[src/rtl/wb_arb_pkg.sv]
// Shared definitions for the Wishbone arbiter: FSM state encodings and bus widths.
package wb_arb_pkg;

    typedef enum logic [1:0] {
        ARB_IDLE    = 2'd0,
        ARB_GRANTED = 2'd1,
        ARB_ABORT   = 2'd2
    } arb_state_e;

    // Kept next to the Wishbone width defines used by the intercon mux.
    localparam int WB_ADR_W = 32;
    localparam int WB_DAT_W = 32;
    localparam int WB_SEL_W = WB_DAT_W / 8;

    localparam int TO_COUNT_W = 8;

endpackage

[src/rtl/wb_rr_pick.sv]
// Combinational rotate-priority picker: first set bit of req_i scanning ptr_i, ptr_i+1, ... modulo N.
module wb_rr_pick #(
    parameter int N     = 2,
    parameter int IDX_W = $clog2(N)
) (
    input  logic [N-1:0]     req_i,
    input  logic [IDX_W-1:0] ptr_i,
    output logic [IDX_W-1:0] idx_o,
    output logic             found_o
);

    // Scan from the farthest offset down so the nearest requester is written last and wins.
    always_comb begin
        idx_o   = '0;
        found_o = 1'b0;
        for (int i = N - 1; i >= 0; i--) begin
            if (req_i[(int'(ptr_i) + i) % N]) begin
                idx_o   = IDX_W'((int'(ptr_i) + i) % N);
                found_o = 1'b1;
            end
        end
    end

endmodule

[src/rtl/wb_arbiter_wdt.sv]
// Round-robin Wishbone arbiter; a watchdog aborts a granted transfer whose strobe stalls for TIMEOUT cycles.
module wb_arbiter_wdt
    import wb_arb_pkg::*;
#(
    parameter int MASTERS_NUM = 2,
    parameter int TIMEOUT     = 255,
    parameter int IDX_W       = $clog2(MASTERS_NUM),
    parameter int TO_W        = 8
) (
    input  logic                   clk_i,
    input  logic                   rst_ni,
    input  logic [MASTERS_NUM-1:0] cyc_i,
    input  logic [MASTERS_NUM-1:0] stb_i,
    input  logic                   ack_i,
    input  logic                   err_i,
    output logic [MASTERS_NUM-1:0] gnt_o,
    output logic [IDX_W-1:0]       gnt_idx_o,
    output logic                   gnt_valid_o,
    output logic                   to_err_o,
    output logic [TO_COUNT_W-1:0]  to_count_o,
    output logic [1:0]             state_o
);

    localparam int               TO_LAST  = (TIMEOUT == 0) ? 0 : TIMEOUT - 1;
    localparam logic [IDX_W-1:0] IDX_LAST = IDX_W'(MASTERS_NUM - 1);

    arb_state_e             state_q;
    logic [MASTERS_NUM-1:0] gnt_q, gnt_d;
    logic [IDX_W-1:0]       idx_q, ptr_q, ptr_d;
    logic [IDX_W-1:0]       pick_idx;
    logic                   pick_found;
    logic [TO_W-1:0]        wdt_q;
    logic                   to_err_q;
    logic [TO_COUNT_W-1:0]  to_count_q;

    wb_rr_pick #(
        .N     (MASTERS_NUM),
        .IDX_W (IDX_W)
    ) u_pick (
        .req_i   (cyc_i),
        .ptr_i   (ptr_q),
        .idx_o   (pick_idx),
        .found_o (pick_found)
    );

    assign gnt_d = MASTERS_NUM'(1) << pick_idx;
    // The master being released drops to lowest priority.
    assign ptr_d = (idx_q == IDX_LAST) ? '0 : idx_q + 1'b1;

    always_ff @(posedge clk_i or negedge rst_ni) begin
        if (!rst_ni) begin
            state_q    <= ARB_IDLE;
            gnt_q      <= '0;
            idx_q      <= '0;
            ptr_q      <= '0;
            wdt_q      <= '0;
            to_err_q   <= 1'b0;
            to_count_q <= '0;
        end else begin
            to_err_q <= 1'b0;
            case (state_q)
                ARB_IDLE: begin
                    if (pick_found) begin
                        gnt_q   <= gnt_d;
                        idx_q   <= pick_idx;
                        wdt_q   <= '0;
                        state_q <= ARB_GRANTED;
                    end
                end
                ARB_GRANTED: begin
                    if (!cyc_i[idx_q]) begin
                        gnt_q   <= '0;
                        ptr_q   <= ptr_d;
                        state_q <= ARB_IDLE;
                    end else if (ack_i || err_i) begin
                        wdt_q <= '0;
                    end else if (stb_i[idx_q] && (TIMEOUT != 0)) begin
                        if (wdt_q == TO_W'(TO_LAST)) begin
                            to_err_q <= 1'b1;
                            if (to_count_q != '1) begin
                                to_count_q <= to_count_q + 1'b1;
                            end
                            wdt_q   <= '0;
                            state_q <= ARB_ABORT;
                        end else begin
                            wdt_q <= wdt_q + 1'b1;
                        end
                    end
                end
                ARB_ABORT: begin
                    if (!cyc_i[idx_q]) begin
                        gnt_q   <= '0;
                        ptr_q   <= ptr_d;
                        state_q <= ARB_IDLE;
                    end
                end
                default: begin
                    gnt_q   <= '0;
                    state_q <= ARB_IDLE;
                end
            endcase
        end
    end

    assign gnt_o       = gnt_q;
    assign gnt_idx_o   = idx_q;
    assign gnt_valid_o = |gnt_q;
    assign to_err_o    = to_err_q;
    assign to_count_o  = to_count_q;
    assign state_o     = state_q;

endmodule

[config.mk]
export PLATFORM = ihp-sg13g2
export DESIGN_NAME = wb_arbiter_wdt
export DESIGN_NICKNAME = d
export VERILOG_FILES = /design/src/rtl/wb_arb_pkg.sv /design/src/rtl/wb_rr_pick.sv /design/src/rtl/wb_arbiter_wdt.sv
export SDC_FILE = /design/constraint.sdc
export NUM_CORES = 1
export LEC_CHECK = 0
export ABC_AREA = 1
export BUFFER_PORTS_ARGS = -buffer_cell sg13g2_buf_2
export CAP_MARGIN = 5
export CELL_PAD_IN_SITES_DETAIL_PLACEMENT = 0
export CELL_PAD_IN_SITES_GLOBAL_PLACEMENT = 2
export CORE_MARGIN = 18
export CORE_UTILIZATION = 30
export CTS_BUF_LIST = sg13g2_buf_8
export DETAILED_ROUTE_END_ITERATION = 8
export PLACE_DENSITY_LB_ADDON = 0.1
export REMOVE_ABC_BUFFERS = 1
export SETUP_SLACK_MARGIN = 0.05
export SLEW_MARGIN = 20
export SYNTH_ARGS = -nofsm -noshare
export SYNTH_HDL_FRONTEND = slang
export SYNTH_HIERARCHICAL = 1
export SYNTH_SLANG_ARGS = --single-unit
[constraint.sdc]
create_clock -name clk_i -period 2.5 [get_ports clk_i]
set_input_delay 0.125 -clock clk_i [delete_from_list [all_inputs] [get_ports clk_i]]
set_output_delay 0.125 -clock clk_i [all_outputs]
set_load 0.03 [all_outputs]
==> results.py, run 1 <==
metrics = {
    "synth": {
        "synth.yosys.seq_area_share_pct": 48.5,
        "synth.yosys.warnings": 4,
        "syn_area_per_cell_um2": 13.8,
        "netlist-cell-type-count": 23,
        "synth_seq_cells": 23,
        "synth.cell_area_mm2": 0.00232,
        "number_of_cells_produced_by_synthesis": 168,
    },
    "die": {
        "ios": 23,
        "core.rowCount": 23,
        "tapcell.inserted": 0,
        "die_h_um": 124,
        "core_area_mm2": 0.00760,
        "die_area_mm2": 0.0154,
        "effective_utilization_at_floorplan_pct": 30.6,
        "die_width_um": 124,
    },
    "critical_path": {
        "path_delay_family": "simple AND/OR/NAND/NOR gates",
        "worst_r2r_path_depth": 6,
        "path_common_cell": "nand2_1",
        "critical-path-max-stage-delay_ns": 0.43,
        "crit_path_cell_trace": "nand3_1, nor3_2, nand4_1, nand2_2, nand2_1, nand2_1",
        "setup.worst_path.end_class": "register",
        "worstSetupPathDepth": 6,
        "library_cell_contributing_the_largest_single_delay_on_the_critical_path": "nand4_1",
        "timing.setup.critical_path_class": "reg -> reg",
        "timing.critical_path.fanout_max": 7,
        "critical_path_start_type": "register",
        "cp.buffers_inverters": 0,
        "crit_arrival_ns": 1.52,
        "worstPathRequired_ns": 2.52,
    },
    "sta": {
        "max_slew_margin_pct": 81.7,
        "tns_ns": 0,
        "min_period_over_period_pct": 60.0,
        "timing.final.max_slew_violations": 0,
        "rsz_0062_raised_after_global_routing": "no",
        "max_slew.worst_pin.slew_ns": 0.459,
        "number_of_max_fanout_violations_in_the_final_report": 0,
        "fin_crit_ns": 1.50,
        "finalSetupViolCount": 0,
        "final-hold-violation-count": 0,
        "timing.clock.skew_ns": 0.00324,
        "max_freq_mhz": 667,
        "timing.final.ws_setup_ns": 1.00,
    },
    "drt": {
        "drt-initial-drc-count": 47,
        "routed_wirelength_mm": 4.45,
        "drt.antenna.violating_nets": 0,
        "drc": 0,
        "detail_route.vias_per_cell": 5.54,
        "detail_route.first_pass.iterations": 4,
        "routed-via-count": 1113,
        "drt-wirelength-per-cell_um": 22.2,
    },
    "status": {
        "outcome": "finished clean",
    },
    "cts": {
        "cts-hold-fix-buffers": 0,
        "tritoncts_num_sinks": 23,
        "post_cts.resized_instances": 0,
        "cts-htree-levels": 2,
        "clock_tree.root_cell": "buf_8",
        "clkLatencyLatePin_ns": 0.14,
        "clkTransAtPathRegs_ns": 0.03,
        "tritoncts_clock_tree": "done",
        "number_of_buffers_added_for_setup_after_cts": 0,
        "clock_path_buffers": 2,
        "cts_inserted_buffers": 5,
    },
    "place": {
        "dpl.hpwl_mm": 3.48,
        "placement.io_buffers": 22,
        "detailed_place.area_mm2": 0.00256,
        "finalWeightedCongestion": 0.473,
        "post-place-ws_ns": 1.01,
    },
    "layout": {
        "final_core_utilization_pct": 35.3,
        "layout.nets": 210,
        "most-common-layout-cells": "nand2_1, dfrbpq_1, buf_2",
        "flow.area_growth_from_synthesis_pct": 15.5,
        "layout-drive-gt1-share_pct": 16.4,
        "layout_commonest_cell": "nand2_1",
        "final_design_area_no_fill_mm2": 0.00268,
        "antenna_cells": 0,
    },
    "grt": {
        "grt.total_usage_pct": 4.21,
        "first_global_vias": 1135,
        "antenna_found_initial": 0,
        "grt_start_max_net_pins": 9,
        "globalRouteOverflowTotal": 0,
        "grt_pass1_wl_mm": 7.13,
    },
    "pwr": {
        "power.ir.vdd_worst_mv": 2.87,
        "fin_total_pwr_w": 0.00108,
        "p_leak_nw": 311,
        "power_per_cell_area_mw_per_mm2": 403,
    },
    "job": {
        "max-cap-violations": 0,
    },
    "hold_path": {
        "worst_hold_class": "in -> async",
    },
}
==> routing by layer <==
| metal | vias up | global-route usage, % | share of wire [%] | wire length, µm |
|---|---|---|---|---|
| Metal5 | - | 0 | 0 | 0 |
| Metal4 | 0 | 0 | 0.31 | 14 |
| Metal3 | 6 | 6.31 | 43 | 1910 |
| Metal2 | 488 | 11.1 | 57 | 2530 |
| Metal1 | 619 | - | - | - |
==> final cells by class <==
class	instances	area [µm²]
fillers	529	4910
flip-flops and latches	23	1130
multi-input cells	123	1070
repair buffers	27	236
inverters	22	127
clock buffers	5	118
clock inverters	1	5.44
==> worst register-to-register path, stage by stage, from the launching register on <==
cell	delay, ns
dfrbpq_1	0.24
nand3_1	0.22
nor3_2	0.18
nand4_1	0.44
nand2_2	0.18
nand2_1	0.09
nand2_1	0.04
==> power breakdown <==
| group | switching [W] | total [W] | internal [W] |
|---|---|---|---|
| registers | 0.0000229 | 0.000593 | 0.000571 |
| logic | 0.000166 | 0.000247 | 0.0000806 |
| clock network | 0.0000937 | 0.000243 | 0.000149 |
==> per-stage QoR <==
| step | hold slack (ns) | cells |
|---|---|---|
| after floorplan | 0.222 | 168 |
| after global placement | 0.278 | 195 |
| after detailed placement | 0.280 | 195 |
| after CTS | 0.134 | 201 |
| after global routing | 0.131 | 201 |
| final | 0.144 | 201 |
==> cell usage after synthesis <==
cell type	instances	area (µm²)
nand2_1	45	327
dfrbpq_1	23	1130
inv_1	20	109
nor2_1	19	138
a21oi_1	12	109
nand3_1	11	99.8
o21ai_1	10	90.7
nand2b_1	4	36.3
nor2b_1	4	36.3
xnor2_1	3	43.5
xor2_1	3	43.5
nand3b_1	2	25.4
nor3_2	2	32.7
a21o_1	1	12.7
a21oi_2	1	14.5
a22oi_1	1	10.8
inv_2	1	7.26
inv_4	1	10.9
nand2_2	1	10.9
nand4_1	1	10.9
nor3_1	1	9.07
nor4_1	1	10.9
or2_1	1	9.07
==> state kept, by name, summed over array words and instances (netlist names) <==
name,count
to_count_o,8
gnt_idx_o,1
state_o,2
wdt_q,8
ptr_q,1
gnt_o,2
to_err_o,1
==> logic make-up after synthesis <==
logic type / Yosys count / synth area share [%]
and+or+nand+nor: 92 / 32.1
AOI/OAI and AO/OA: 25 / 10.2
DFF: 23 / 48.5
xor gates and xnor gates: 6 / 3.75
buffers and inverters: 22 / 5.46
==> path summary, 6_finish.rpt <==
kind,endpoint,slack (ns),from
worst max-delay path,to_count_o[0]$_DFFE_PN0P_,1.00,to_count_o[0]$_DFFE_PN0P_
worst min-delay path,to_count_o[2]$_DFFE_PN0P_,0.14,rst_ni
worst max register to register,to_count_o[0]$_DFFE_PN0P_,1.00,to_count_o[0]$_DFFE_PN0P_
worst min register to register,wdt_q[3]$_DFFE_PN0P_,0.28,wdt_q[3]$_DFFE_PN0P_
max in group asynchronous,wdt_q[2]$_DFFE_PN0P_,1.79,rst_ni
min in group clk_i,wdt_q[3]$_DFFE_PN0P_,0.28,wdt_q[3]$_DFFE_PN0P_
(Power assumes the default switching activity.)
==> run 2, diff against run 1 <==
--- a/config.mk
+++ b/config.mk
@@ -5,7 +5,7 @@
 export SDC_FILE = /design/constraint.sdc
 export NUM_CORES = 1
 export LEC_CHECK = 0
-export ABC_AREA = 1
+export ABC_AREA = 0
 export BUFFER_PORTS_ARGS = -buffer_cell sg13g2_buf_2
 export CAP_MARGIN = 5
 export CELL_PAD_IN_SITES_DETAIL_PLACEMENT = 0
==> constraint.sdc (replaced) <==
create_clock -name clk_i -period 1.28 [get_ports clk_i]
set_input_delay 0.064 -clock clk_i [delete_from_list [all_inputs] [get_ports clk_i]]
set_output_delay 0.064 -clock clk_i [all_outputs]
set_load 0.03 [all_outputs]
==> run 2 against run 1 <==
Worst setup slack lost 0.87 ns; critical path depth is the same; clock skew is essentially flat; routed wire length shrank 11%; sequential share of layout area grew 0.88 points; combinational power grew 140%; utilization grew 2.1 points; final area shrank 1.9%; synthesized area shrank 6.8%; worst hold slack lost 0.012 ns; register-to-register slack lost 0.87 ns; critical path type unchanged; largest power group unchanged.
==> results.py, run 2 <==
metrics = {
    "drt": {
        "wirelength_metal2_mm": 2.08,
        "route.metal3.wl_mm": 1.88,
        "detail_route.vias_per_cell": 5.87,
        "drc": 0,
        "metal4_length_um": 15,
        "detail_route.first_pass.iterations": 4,
        "drt-initial-drc-count": 22,
        "drt.antenna.violating_nets": 0,
        "routed-via-count": 1015,
        "routed_wirelength_mm": 3.98,
        "drt-wirelength-per-cell_um": 23.0,
    },
    "pwr": {
        "power_frac_clock_pct": 21.4,
        "power.ir.vdd_worst_mv": 15.9,
        "pwr-share-seq_pct": 52.3,
        "p_comb_share_pct": 26.3,
        "p_leak_nw": 282,
        "power_per_cell_area_mw_per_mm2": 842,
        "total_switching_power_w": 0.000564,
        "switching_share_pct": 25.4,
        "internal_power_contribution_w": 0.00165,
    },
    "critical_path": {
        "timing.critical_path.fanout_max": 6,
        "worst_r2r_path_depth": 6,
        "timing.critical_path.to": "to_count_o[0]$_DFFE_PN0P_",
        "worst-r2r-setup-slack_ns": 0.13,
        "timing.setup.critical_path_class": "reg -> reg",
        "crit_arrival_ns": 1.17,
        "setup.worst_path.end_class": "register",
        "critical_path_start_type": "register",
        "r2r-start": "wdt_q[2]$_DFFE_PN0P_",
        "worstPathRequired_ns": 1.30,
        "critPathLaunch": "wdt_q[2]$_DFFE_PN0P_",
        "regToRegEndpoint": "to_count_o[0]$_DFFE_PN0P_",
    },
    "synth": {
        "yosys_most_used_dff": "dfrbpq_1",
        "synthDominantAreaCellType": "dfrbpq_1",
        "ys_top_cells_by_area": "dfrbpq_1, and2_1, mux2_1",
        "number_of_cells_produced_by_synthesis": 128,
        "post-synth-top-area-fraction_pct": 52.0,
        "synth.most_common_cell": "dfrbpq_1",
        "synth.yosys.seq_area_share_pct": 52.0,
        "synth.cell_area_mm2": 0.00217,
        "netlist-cell-type-count": 26,
        "synth.yosys.warnings": 4,
        "yosys-top-cells-count": "dfrbpq_1, nor2_1, and2_1, nand2_1",
        "synth_seq_cells": 23,
        "syn_area_per_cell_um2": 16.9,
    },
    "cts": {
        "clock_tree.root_cell": "buf_8",
        "cts-htree-levels": 2,
        "cts-hold-fix-buffers": 0,
        "tritoncts_clock_tree": "done",
        "clkTransAtPathRegs_ns": 0.03,
        "cts_inserted_buffers": 5,
        "clock_path_buffers": 2,
        "tritoncts_num_sinks": 23,
        "clkLatencyLatePin_ns": 0.14,
    },
    "grt": {
        "grt_pass1_wl_mm": 6.27,
        "first_global_vias": 1063,
        "grt_start_max_net_pins": 9,
        "antenna_found_initial": 0,
        "globalRouteOverflowTotal": 0,
        "grt.total_usage_pct": 3.94,
    },
    "layout": {
        "antenna_cells": 0,
        "layout-drive-gt1-share_pct": 21.4,
        "final.fill_count": 468,
        "area_used_by_multi_input_combinational_logic_mm2": 0.00101,
        "ff_latch_area_mm2": 0.00113,
        "layout.nets": 182,
        "layout_commonest_cell": "buf_2",
        "most-common-layout-cells": "buf_2, dfrbpq_1, buf_1",
        "flow.area_growth_from_synthesis_pct": 21.5,
        "final_core_utilization_pct": 37.5,
        "finalNonFillerCells": 173,
    },
    "place": {
        "finalWeightedCongestion": 0.450,
        "post-place-ws_ns": 0.0867,
        "placement.io_buffers": 22,
        "dp.cells": 165,
        "dpl.hpwl_mm": 3.09,
    },
    "die": {
        "tapcell.inserted": 0,
        "die_width_um": 121,
        "ios": 23,
        "core.rowCount": 22,
        "core_area_mm2": 0.00703,
        "effective_utilization_at_floorplan_pct": 30.8,
        "die_h_um": 121,
        "die_area_mm2": 0.0146,
    },
    "sta": {
        "finalSetupViolCount": 0,
        "max_freq_mhz": 870,
        "timing.final.ws_setup_ns": 0.131,
        "rsz_0062_raised_after_global_routing": "yes",
        "fin_crit_ns": 1.15,
        "timing.final.max_slew_violations": 0,
        "holdWs_ns": 0.132,
        "max_slew.worst_pin.slew_ns": 0.257,
        "number_of_max_fanout_violations_in_the_final_report": 0,
        "final-hold-violation-count": 0,
        "min_period_over_period_pct": 89.7,
        "max_slew_margin_pct": 89.8,
        "timing.clock.skew_ns": 0.00302,
    },
    "hold_path": {
        "worst_hold_class": "in -> async",
    },
    "job": {
        "max-cap-violations": 0,
    },
    "status": {
        "outcome": "finished clean",
    },
}
run 2: cell count changes in the layout (fill, tap and decap cells not counted), moves of 5 or more:
cell     before  now
nor2_1       19   11
nand2_1      45    9
and2_1        0   10
inv_1        21    7
buf_1         5   14
nand3_1      11    6
run 2: area by class of cell:
type	count	share of cell area, %
clock buffer	5	4.48
clock inverter	1	0.207
inverter	6	1.24
multi-input combinational	98	38.2
sequential	23	42.9
timing repair buffer	40	13.0
run 2: worst max-delay path, stage by stage (launching register included):
cell      delay (ns)
dfrbpq_1        0.21
and3_2          0.20
nand3_1         0.10
buf_4           0.10
nor4_2          0.19
buf_1           0.14
xor2_1          0.10
run 2: cells by family (layout without fill, tap and decap cells):
logic type	after synthesis	in the layout	share of synthesized area (%)
muxes	5	5	4.19
buffers and inverters	7	52	1.84
xor gates and xnor gates	5	5	3.35
AOI/OAI and AO/OA	20	20	8.87
DFF	23	23	52.0
and+or+nand+nor	68	68	29.7
run 2: metrics by stage:
| step | cell area [µm²] | TNS [ns] | total power, W |
|---|---|---|---|
| 4_1_cts | 2600 | 0 | 0.00223 |
| 6_report | 2630 | 0 | 0.00222 |
| 5_1_grt | 2630 | 0 | 0.00233 |
| 3_3_place_gp | 2480 | 0 | 0.00174 |
| 3_5_place_dp | 2480 | 0 | 0.00174 |
| 2_1_floorplan | 2160 | -0.0659 | 0.00152 |
run 2: how the worst min path moves through the flow:
stage / endpoint / slack, ns / cells after the start
after floorplan: gnt_idx_o$_DFFE_PN0P_ / 0.16 / 0
after global placement: wdt_q[2]$_DFFE_PN0P_ / 0.28 / 1
after detailed placement: wdt_q[2]$_DFFE_PN0P_ / 0.29 / 1
after CTS: wdt_q[2]$_DFFE_PN0P_ / 0.14 / 1
after global routing: wdt_q[2]$_DFFE_PN0P_ / 0.14 / 1
final: wdt_q[2]$_DFFE_PN0P_ / 0.13 / 1
run 2: layer usage:
layer | part of all wire, % | global-route usage [%]
Metal5 | 0 | 0
Metal4 | 0.38 | 0
Metal3 | 47 | 6.66
Metal2 | 52 | 9.39
run 2: power by group through the flow:
| stage | clock [W] | sequential [W] | combinational, W |
|---|---|---|---|
| floorplan | 0 | 0.00123 | 0.000290 |
| global placement | 0 | 0.00116 | 0.000575 |
| detailed placement | 0 | 0.00117 | 0.000572 |
| CTS | 0.000492 | 0.00116 | 0.000578 |
| global route | 0.000519 | 0.00117 | 0.000645 |
| finish | 0.000476 | 0.00116 | 0.000583 |
run 2: timing repair:
item                                    4_1_cts  5_1_grt
gates resized for setup                       0        5
setup buffers                                 0        2
endpoints found under the setup margin        0       12
endpoints found under the hold margin         0        0
==> run 3, diff against run 2 <==
--- a/config.mk
+++ b/config.mk
@@ -14,6 +14,7 @@
 export CORE_UTILIZATION = 30
 export CTS_BUF_LIST = sg13g2_buf_8
 export DETAILED_ROUTE_END_ITERATION = 8
+export MAX_ROUTING_LAYER = Metal4
 export PLACE_DENSITY_LB_ADDON = 0.1
 export REMOVE_ABC_BUFFERS = 1
 export SETUP_SLACK_MARGIN = 0.05
==> run 3 against run 2 <==
Sequential power about the same; clock skew about the same; critical path depth up 1; maximum frequency down 0.19%; routed wire length down 0.13%; highest routed layer unchanged; sequential cell count unchanged; global-route usage up 1.5 points; sequential share of layout area unchanged; clock power about the same; worst setup slack worse by 0.0022 ns; final cell count unchanged.
==> results.py, run 3 (synthesized netlist as in run 2, its figures left out) <==
metrics = {
    "grt": {
        "grt_start_max_net_pins": 9,
        "grt_pass1_wl_mm": 6.29,
        "antenna_found_initial": 0,
        "grt.total_usage_pct": 5.48,
        "globalRouteOverflowTotal": 0,
        "first_global_vias": 1065,
    },
    "place": {
        "dpl.hpwl_mm": 3.09,
        "finalWeightedCongestion": 0.553,
        "placement.io_buffers": 22,
        "dp.cells": 165,
    },
    "critical_path": {
        "crit_path_cell_trace": "and3_2, nand3_1, buf_4, buf_1, nor3_1, nand4_1, a22oi_1",
        "worstPathRequired_ns": 1.29,
        "critical-path-max-stage-delay_ns": 0.22,
        "crit_arrival_ns": 1.16,
        "cp.buffers_inverters": 2,
        "worst-r2r-setup-slack_ns": 0.13,
        "library_cell_contributing_the_largest_single_delay_on_the_critical_path": "dfrbpq_1",
        "timing.setup.critical_path_class": "reg -> reg",
        "critical_path_start_type": "register",
        "setup.worst_path.end_class": "register",
        "regToRegEndpoint": "to_count_o[3]$_DFFE_PN0P_",
        "path_delay_family": "simple AND/OR/NAND/NOR gates",
        "r2r-start": "wdt_q[2]$_DFFE_PN0P_",
        "timing.critical_path.fanout_max": 6,
        "worst_r2r_path_depth": 7,
    },
    "die": {
        "ios": 23,
        "core.rowCount": 22,
        "die_area_mm2": 0.0146,
        "effective_utilization_at_floorplan_pct": 30.8,
        "die_h_um": 121,
        "die_width_um": 121,
        "core_area_mm2": 0.00703,
        "tapcell.inserted": 0,
    },
    "layout": {
        "layout-drive-gt1-share_pct": 21.4,
        "most-common-layout-cells": "buf_2, dfrbpq_1, buf_1",
        "layout_commonest_cell": "buf_2",
        "finalNonFillerCells": 173,
        "antenna_cells": 0,
        "layout.nets": 182,
        "flow.area_growth_from_synthesis_pct": 21.5,
    },
    "drt": {
        "drc": 0,
        "routed_wirelength_mm": 3.97,
        "drt-initial-drc-count": 25,
        "drt-wirelength-per-cell_um": 23.0,
        "detail_route.vias_per_cell": 5.92,
        "drt.antenna.violating_nets": 0,
        "routed-via-count": 1024,
        "detail_route.first_pass.iterations": 4,
    },
    "sta": {
        "fin_crit_ns": 1.15,
        "rsz_0062_raised_after_global_routing": "yes",
        "max_freq_mhz": 869,
        "number_of_max_fanout_violations_in_the_final_report": 0,
        "tns_ns": 0,
        "max_slew.worst_pin.slew_ns": 0.256,
        "timing.final.max_slew_violations": 0,
        "finalSetupViolCount": 0,
        "min_period_over_period_pct": 89.9,
        "max_slew_margin_pct": 89.8,
        "timing.clock.skew_ns": 0.00344,
        "final-hold-violation-count": 0,
    },
    "pwr": {
        "power.ir.vdd_worst_mv": 15.9,
        "p_leak_nw": 282,
        "fin_total_pwr_w": 0.00222,
        "power_per_cell_area_mw_per_mm2": 843,
    },
    "cts": {
        "tritoncts_num_sinks": 23,
        "tritoncts_clock_tree": "done",
        "cts-htree-levels": 2,
        "cts_inserted_buffers": 5,
        "clkTransAtPathRegs_ns": 0.03,
        "clock_path_buffers": 2,
        "clkLatencyLatePin_ns": 0.14,
        "clock_tree.root_cell": "buf_8",
        "cts-hold-fix-buffers": 0,
    },
    "job": {
        "max-cap-violations": 0,
    },
    "hold_path": {
        "worst_hold_class": "in -> async",
    },
    "status": {
        "outcome": "finished clean",
    },
}
run 3: cell counts in the layout (fill, tap and decap cells not counted):
No cell type changed its count.
run 3: final cells by class:
cell class | instances | area [µm²]
clock buffer | 5 | 118
clock inverter | 1 | 5.44
fill | 468 | 4390
inverter | 6 | 32.7
multi-input combinational | 98 | 1010
sequential | 23 | 1130
timing repair buffer | 40 | 343
run 3: worst max-delay path by stage:
stage | from | endpoint | depth (start not counted)
2_1_floorplan | state_o[0]$_DFFE_PN0P_ | wdt_q[4]$_DFFE_PN0P_ | 5
3_3_place_gp | wdt_q[2]$_DFFE_PN0P_ | to_count_o[2]$_DFFE_PN0P_ | 5
6_report | wdt_q[2]$_DFFE_PN0P_ | to_count_o[3]$_DFFE_PN0P_ | 7
3_5_place_dp | gnt_idx_o$_DFFE_PN0P_ | wdt_q[3]$_DFFE_PN0P_ | 6
5_1_grt | gnt_idx_o$_DFFE_PN0P_ | wdt_q[5]$_DFFE_PN0P_ | 6
4_1_cts | gnt_idx_o$_DFFE_PN0P_ | wdt_q[3]$_DFFE_PN0P_ | 6
run 3: layer usage:
metal / up-vias / part of all wire (%) / global-route usage [%] / routed length, µm
Metal5: - / 0 / - / 0
Metal4: 0 / 0.23 / 0 / 9
Metal1: 553 / - / - / -
Metal2: 467 / 53 / 9.42 / 2090
Metal3: 4 / 47 / 6.66 / 1870
run 3: timing repair:
| action | in CTS | in global routing |
|---|---|---|
| hold endpoints to repair | 0 | 0 |
| setup buffers | 0 | 2 |
| resized for setup | 0 | 5 |
| endpoints found under the setup margin | 0 | 12 |
run 3: worst register-to-register path, stage delays in order, from the launching register on:
cell and delay (ns):
dfrbpq_1 0.22, and3_2 0.20, nand3_1 0.10, buf_4 0.10, buf_1 0.08, nor3_1 0.11
nand4_1 0.14, a22oi_1 0.09
run 3: report_power, final:
part | switching [W] | internal (W)
clock network | 0.000184 | 0.000290
logic | 0.000332 | 0.000253
registers | 0.0000493 | 0.00111
total | 0.000566 | 0.00165
run 3: metrics by stage:
step	util [%]	cell area, µm²	hold slack, ns	setup slack, ns
after floorplan	-	2160	0.161	-0.0659
after global placement	35.3	2480	0.281	0.119
after detailed placement	35.3	2480	0.289	0.0867
after CTS	37.0	2600	0.138	0.0705
after global routing	37.5	2630	0.142	0.0371
final	37.5	2630	0.134	0.129
